### config.mk
export PLATFORM = asap7
export DESIGN_NAME = karatsuba_seq_ctrl
export DESIGN_NICKNAME = d
export VERILOG_FILES = /design/src/rtl/karatsuba_seq_ctrl.sv
export SDC_FILE = /design/constraint.sdc
export NUM_CORES = 2
export LEC_CHECK = 0
export CORE_MARGIN = 1
export CORE_UTILIZATION = 23
export CORNER = TC
export CTS_BUF_LIST = BUFx16f_ASAP7_75t_R
export DETAILED_ROUTE_END_ITERATION = 12
export DONT_BUFFER_PORTS = 1
export HOLD_SLACK_MARGIN = 12.0
export RECOVER_POWER = 25
export SYNTH_ARGS = -nofsm -noshare
export SYNTH_HDL_FRONTEND = slang
export SYNTH_SLANG_ARGS = --single-unit
### constraint.sdc
# times in ps, capacitances in fF
create_clock -name clk -period 5550 [get_ports clk]
set_input_delay 832.5 -clock clk [delete_from_list [all_inputs] [get_ports clk]]
set_output_delay 832.5 -clock clk [all_outputs]
set_load 5 [all_outputs]
### src/rtl/karatsuba_seq_ctrl.sv
// Sequential 64x64 unsigned multiplier controller: three Karatsuba partial
// products are computed on one shared external 34x34 multiplier, then combined.
module karatsuba_seq_ctrl #(
  parameter int MUL_LAT = 0
) (
  input  logic         clk,
  input  logic         rst,
  input  logic         in_valid,
  output logic         in_ready,
  input  logic [63:0]  x,
  input  logic [63:0]  y,
  output logic [33:0]  mul_x,
  output logic [33:0]  mul_y,
  input  logic [67:0]  mul_p,
  output logic         out_valid,
  input  logic         out_ready,
  output logic [127:0] p,
  output logic [15:0]  op_count
);

  localparam logic [2:0] S_IDLE = 3'd0;
  localparam logic [2:0] S_Z0   = 3'd1;
  localparam logic [2:0] S_Z2   = 3'd2;
  localparam logic [2:0] S_Z1   = 3'd3;
  localparam logic [2:0] S_COMB = 3'd4;
  localparam logic [2:0] S_DONE = 3'd5;

  localparam int CW = (MUL_LAT > 0) ? $clog2(MUL_LAT + 1) : 1;
  localparam logic [CW-1:0] CNT_LAST = CW'(MUL_LAT);

  logic [2:0]    state_q, state_d;
  logic [CW-1:0] cnt_q, cnt_d;
  logic [63:0]   x_q, x_d, y_q, y_d;
  logic [67:0]   z0_q, z0_d, z2_q, z2_d, z1_q, z1_d;
  logic [127:0]  p_q, p_d;
  logic [33:0]   mul_x_q, mul_x_d, mul_y_q, mul_y_d;
  logic [15:0]   op_count_q, op_count_d;
  logic          in_ready_q, in_ready_d;
  logic          out_valid_q, out_valid_d;

  logic          last_s;
  logic [127:0]  mid_s;
  logic [32:0]   sum_x_s, sum_y_s;

  assign last_s = (cnt_q == CNT_LAST);

  // Next-state, capture and combine logic.
  always_comb begin
    state_d    = state_q;
    cnt_d      = cnt_q;
    x_d        = x_q;
    y_d        = y_q;
    z0_d       = z0_q;
    z2_d       = z2_q;
    z1_d       = z1_q;
    p_d        = p_q;
    op_count_d = op_count_q;
    mid_s      = {60'd0, z1_q} - {60'd0, z0_q} - {60'd0, z2_q};

    case (state_q)
      S_IDLE: begin
        if (in_valid) begin
          x_d     = x;
          y_d     = y;
          cnt_d   = {CW{1'b0}};
          state_d = S_Z0;
        end else begin
          state_d = S_IDLE;
        end
      end
      S_Z0: begin
        if (last_s) begin
          z0_d    = mul_p;
          cnt_d   = {CW{1'b0}};
          state_d = S_Z2;
        end else begin
          cnt_d   = cnt_q + CW'(1);
        end
      end
      S_Z2: begin
        if (last_s) begin
          z2_d    = mul_p;
          cnt_d   = {CW{1'b0}};
          state_d = S_Z1;
        end else begin
          cnt_d   = cnt_q + CW'(1);
        end
      end
      S_Z1: begin
        if (last_s) begin
          z1_d    = mul_p;
          cnt_d   = {CW{1'b0}};
          state_d = S_COMB;
        end else begin
          cnt_d   = cnt_q + CW'(1);
        end
      end
      S_COMB: begin
        p_d     = ({60'd0, z2_q} << 64) + (mid_s << 32) + {60'd0, z0_q};
        state_d = S_DONE;
      end
      S_DONE: begin
        if (out_ready) begin
          state_d = S_IDLE;
          if (op_count_q != 16'hFFFF) begin
            op_count_d = op_count_q + 16'd1;
          end else begin
            op_count_d = op_count_q;
          end
        end else begin
          state_d = S_DONE;
        end
      end
      default: begin
        state_d = S_IDLE;
        cnt_d   = {CW{1'b0}};
      end
    endcase
  end

  // Multiplier operands and handshake flags are decoded from the next state so they are registered.
  always_comb begin
    sum_x_s     = {1'b0, x_d[31:0]} + {1'b0, x_d[63:32]};
    sum_y_s     = {1'b0, y_d[31:0]} + {1'b0, y_d[63:32]};
    in_ready_d  = (state_d == S_IDLE);
    out_valid_d = (state_d == S_DONE);
    case (state_d)
      S_Z0: begin
        mul_x_d = {2'b00, x_d[31:0]};
        mul_y_d = {2'b00, y_d[31:0]};
      end
      S_Z2: begin
        mul_x_d = {2'b00, x_d[63:32]};
        mul_y_d = {2'b00, y_d[63:32]};
      end
      S_Z1: begin
        mul_x_d = {1'b0, sum_x_s};
        mul_y_d = {1'b0, sum_y_s};
      end
      default: begin
        mul_x_d = 34'd0;
        mul_y_d = 34'd0;
      end
    endcase
  end

  // State register bank.
  always_ff @(posedge clk or posedge rst) begin
    if (rst) begin
      state_q     <= S_IDLE;
      cnt_q       <= {CW{1'b0}};
      x_q         <= 64'd0;
      y_q         <= 64'd0;
      z0_q        <= 68'd0;
      z2_q        <= 68'd0;
      z1_q        <= 68'd0;
      p_q         <= 128'd0;
      mul_x_q     <= 34'd0;
      mul_y_q     <= 34'd0;
      op_count_q  <= 16'd0;
      in_ready_q  <= 1'b1;
      out_valid_q <= 1'b0;
    end else begin
      state_q     <= state_d;
      cnt_q       <= cnt_d;
      x_q         <= x_d;
      y_q         <= y_d;
      z0_q        <= z0_d;
      z2_q        <= z2_d;
      z1_q        <= z1_d;
      p_q         <= p_d;
      mul_x_q     <= mul_x_d;
      mul_y_q     <= mul_y_d;
      op_count_q  <= op_count_d;
      in_ready_q  <= in_ready_d;
      out_valid_q <= out_valid_d;
    end
  end

  assign in_ready  = in_ready_q;
  assign out_valid = out_valid_q;
  assign p         = p_q;
  assign mul_x     = mul_x_q;
  assign mul_y     = mul_y_q;
  assign op_count  = op_count_q;

endmodule

**After elaboration in Yosys (flattened, before gate mapping)**

Cells that the tools add are included.
W data, S select, Z words.

- Bits in registers: 550
- Bits of input ports: 200
- Output and inout port bits: 214
- Logic and storage cells: 58

- $add $sub $neg: 8
- Equality and inequality tests: 11
- Multiplexer cells: 15
- Bitwise gates (word level): 2
- Reduce and logical (&&, ||, !) cells: 9

Operators by type and width:

| operator | count |
|---|---|
| $mux W64 | 4 |
| $pmux W33 S3 | 2 |
| $add A128 B128 Y128 | 1 |
| $add A128 B68 Y128 | 1 |
| $sub A69 B69 Y70 | 1 |
| $sub A68 B68 Y69 | 1 |
| $add A32 B32 Y33 | 2 |
| $pmux W3 S6 | 1 |
| $add A16 B1 Y16 const B | 1 |
| $ne A16 B16 Y1 const B | 1 |
| $eq A3 B2 Y1 const B | 4 |
| $mux W3 | 4 |
| $eq A3 B3 Y1 const B | 3 |
| $reduce_and A2 Y1 | 4 |
| $eq A3 B1 Y1 const B | 2 |
| $logic_not A3 Y1 | 2 |
| $mux W1 | 3 |
| $pmux W1 S3 | 1 |
| $reduce_and A3 Y1 | 1 |
| $reduce_or A3 Y1 | 1 |
| $ne A2 B2 Y1 const B | 1 |
| $not A1 Y1 | 2 |
| $reduce_or A2 Y1 | 1 |
| $add A1 B1 Y1 const B | 1 |

**Longest topological paths before layout**

- Depth in word-level cells: 4
- Depth in mapped cells: 50
- Mapped depth without buffers: 34

**Worst setup path before layout**

Ideal clock, no wire load.

- Kind: input to register
- Start: input port in_valid
- End: register mul_y_q[31], in the netlist mul_y[31]
- Setup time: 8.5 ps
- Arrival: 2416.2 ps
- Data required time: 5541.5 ps
- Path slack: 3125.3 ps
- Stages on the path: 48
- Buffers on the path: 18
- Cell sequence: AND4x1 -> BUFx2 -> BUFx2 -> BUFx2 -> BUFx2 -> BUFx2 -> BUFx2 -> BUFx2 -> BUFx2 -> BUFx2 -> BUFx3 -> BUFx2 -> BUFx2 -> BUFx3 -> BUFx2 -> BUFx2 -> BUFx2 -> BUFx2 -> [... 12 more ...] -> AO21x1 -> MAJx2 -> MAJx2 -> MAJx2 -> MAJx2 -> MAJx2 -> MAJx2 -> MAJx2 -> MAJx2 -> AO21x1 -> MAJx2 -> MAJx2 -> MAJx2 -> MAJx2 -> MAJx2 -> OA21x2 -> XNOR2x2 -> AO222x2

- Cells in the longest elaborated chain, start to end: 4
- Elaborated cells between the ends (all ways): 9
- Classes of those cells: 1 x add/sub; 3 x eq/ne; 5 x mux

RTL lines:

| item | line | RTL |
|---|---|---|
| from (decl) | 8 | `input logic in_valid,` |
| $mux W64 or $mux W1 (tied branches) | 62 | `if (in_valid) begin` |
| $mux W64 or $pmux W3 S6 (tied branches) | 60 | `case (state_q)` |
| $add A32 B32 Y33, or another cell as far along | 124 | `sum_y_s = {1'b0, y_d[31:0]} + {1'b0, y_d[63:32]};` |
| $pmux W33 S3 (*) | 127 | `case (state_d)` |
| named net mul_y_d[31] | 36 | `logic [33:0] mul_x_q, mul_x_d, mul_y_q, mul_y_d;` |
| to (signal assigned) | 173 | `mul_y_q <= mul_y_d;` |
| to (decl) | 36 |  |

Mark *: on every way through the listed nets, which the timed path passes. The rest lies on a longest branch.
A chain may end at the register's enable or synchronous reset.

**Worst setup path in the final report**

- Start: input port in_valid
- End: register mul_x_q[31], in the netlist mul_x[31]

- Cells in the longest elaborated chain, start to end: 4
- Elaborated cells between the ends (all ways): 9
- Classes of those cells: 1 x add/sub; 3 x eq/ne; 5 x mux

RTL lines:

| item | line | RTL |
|---|---|---|
| $mux W64 or $mux W1 (tied branches) | 62 |  |
| $mux W64 or $pmux W3 S6 (tied branches) | 60 |  |
| $add A32 B32 Y33, or another cell as far along | 123 | `sum_x_s = {1'b0, x_d[31:0]} + {1'b0, x_d[63:32]};` |
| $pmux W33 S3 (*) | 127 |  |
| named net mul_x_d[31] | 36 |  |
| to (signal assigned) | 172 | `mul_x_q <= mul_x_d;` |
| to (decl) | 36 |  |

Marked as above.

==> results.json <==
{
  "tns_ps": 0,
  "violations": "capacitance limit, slew limit",
  "die_y_um": 61.01,
  "required_ps": 5626,
  "critPathSlowestCell": "BUFx3",
  "track_usage_pct": 8.008,
  "maxCapViolations": 1,
  "cp-start-kind": "primary input",
  "vias_per_cell": 8.596,
  "via_count": 62350,
  "first_iter_violations": 1579,
  "grt_max_degree": 162,
  "crit_buf_inv": 2,
  "slew_viol_final": 117,
  "gp_congestion": 0.6407,
  "clk_pin_slew_worst_paths_ps": 15,
  "dieArea_um2": 3722,
  "nNetsFinal": 6785,
  "fin_worst_skew_ps": 10.35,
  "post-route-util_pct": 24.18,
  "synth_area_leaders": "DFFASRHQNx1 (26%), XNOR2x2 (8.9%), OA21x2 (6.3%)",
  "coreArea_um2": 3471,
  "finalCritPeriodShare_pct": 34.33,
  "r2r_cells": 33,
  "min_to": "op_count[13]",
  "ys.flop_type": "DFFASRHQNx1",
  "totalWireLength_um": 26140,
  "dp_hpwl_um": 21970,
  "synth_common_cells": "NAND2x1 (564), DFFASRHQNx1 (547), INVx1 (538)",
  "synth_top_area_share_pct": 25.89,
  "cts_sinks": 547,
  "cpLargestDelayFamily": "adder cells",
  "synthArstFlopShare_pct": 100.0,
  "whs_path_depth": 1,
  "rsz0062_at_grt": "no",
  "rows": 218,
  "cp-end-kind": "flip-flop",
  "r2r-end": "p[125]",
  "finalHoldViolCount": 0,
  "cpMostUsedCell": "MAJx2",
  "cts_tree": "done",
  "die_w_um": 61.01,
  "grt-ovfl-total": 0,
  "io_pins": 414,
  "status": "finished with violations",
  "cp-startpoint": "in_valid",
  "hold_path.class": "reg -> reg",
  "htree_levels": 2,
  "clk_latency_ps": 90,
  "syn_avg_cell_area_um2": 0.1275,
  "diodes": 0,
  "grt_pass1_vias": 53220,
  "fin_crit_ps": 1905,
  "cts-root-buf": "BUFx16f",
  "cts_setup_buffers": 0,
  "first_pass_iters": 6,
  "synth_most_common_cell": "NAND2x1",
  "crit-reg2reg-launch": "z0_q[0]",
  "yosysWarningCount": 1,
  "cts_buffers": 37,
  "critical_path_arrival_ps": 1981,
  "hold_start": "op_count[13]",
  "reg2reg_slack_ps": 4275,
  "setup_viol": 0,
  "post_cts_resized": 0,
  "fmax_mhz": 524.8,
  "critPathMaxFanout": 161,
  "layout-drive-gt1-share_pct": 35.29,
  "cp_slowest_stage_delay_ps": 98,
  "wl_per_cell_um": 3.604,
  "syn_to_final_growth_pct": 4.808,
  "ys_seq_area_share_pct": 25.89,
  "synth_area_um2": 800.8,
  "yosysUniqueCellTypes": 57,
  "synth-seq-cells": 547,
  "max_slew_margin_pct": -117.8,
  "start_util_pct": 23.07,
  "cts_buffer_depth": 3,
  "worst_slew_pin_slew_ps": 697.0,
  "ctsHoldBuffers": 0,
  "port_buffers": 0,
  "grt_pass1_wl_um": 36070,
  "yosys.area.top_type": "DFFASRHQNx1",
  "criticalPathCategory": "in -> reg",
  "n_fill_cell": 14810,
  "drc": 0,
  "syn_inst": 6279,
  "ant_nets": 0
}
[state kept, by name (all words and copies together) (netlist names)]
register   cells
x_q           64
mul_x         33
z0_q          68
mul_y         33
op_count      16
z1_q          68
state_q        3
y_q           64
z2_q          68
out_valid      1
p            128
in_ready       1
[per-stage QoR]
step           cell area [µm²]  cells  hold slack (ps)  worst slack (ps)
3_3_place_gp             822.4   7188            66.31              3549
6_report                 839.3   7253            69.13              3645
2_1_floorplan            824.7   6826            60.33              2645
5_1_grt                  839.3   7253            69.83              3611
3_5_place_dp             822.4   7188            68.22              3555
4_1_cts                  839.4   7253            69.09              3658
[layer usage]
layer | global-route usage [%] | vias to the layer above | wire length, µm
M1 | - | 22000 | -
M2 | 17.42 | 35100 | 9053
M3 | 14.61 | 4747 | 11380
M4 | 5.292 | 492 | 4516
M5 | 2.246 | 14 | 1177
M6 | 0 | 0 | 9
M7 | 0 | - | 0
[cell type report]
type	count	area, µm²	area share [%]
Multi-Input combinational cell	4866	545.2	64.95
Sequential cell	547	207.4	24.71
Tie cell	549	24.01	2.861
Inverter	539	23.59	2.811
Tap cell	656	19.13	2.279
Clock buffer	38	12.19	1.452
Clock inverter	27	4.870	0.5802
Timing Repair Buffer	31	2.989	0.3561
[logic make-up after synthesis]
group | Yosys count | synth area share, %
buffers and inverters | 864 | 6.017
DFF | 547 | 25.89
AOI/OAI and AO/OA | 1869 | 27.59
xor gates and xnor gates | 588 | 11.81
and+or+nand+nor | 2240 | 25.78
adders and majority gates | 169 | 2.897
other | 2 | 0.01092
[cells in the final DEF (no fill, tap or decap), types with 155 or more instances in the layout]
master / Yosys / routed
NAND2x1: 564 / 564
AND2x2: 503 / 503
AND3x1: 249 / 249
MAJx2: 155 / 155
TIEHIx1: 1 / 547
OR3x1: 179 / 179
INVx1: 538 / 540
NOR2x1: 224 / 224
OR2x2: 182 / 182
DFFASRHQNx1: 547 / 547
OA21x2: 492 / 492
AO21x1: 519 / 519
XNOR2x2: 446 / 446
[worst max-delay path by stage]
stage / cells past startpoint / end / slack [ps]
finish: 33 / mul_x[31] / 3645
global route: 34 / mul_x[31] / 3611
CTS: 34 / mul_x[31] / 3658
detailed placement: 34 / mul_x[31] / 3555
global placement: 34 / mul_x[31] / 3549
floorplan: 1 / in_ready / 2645
Power is not shown: default switching activity piles up to over one toggle a cycle in this logic, so the estimate is an artifact.
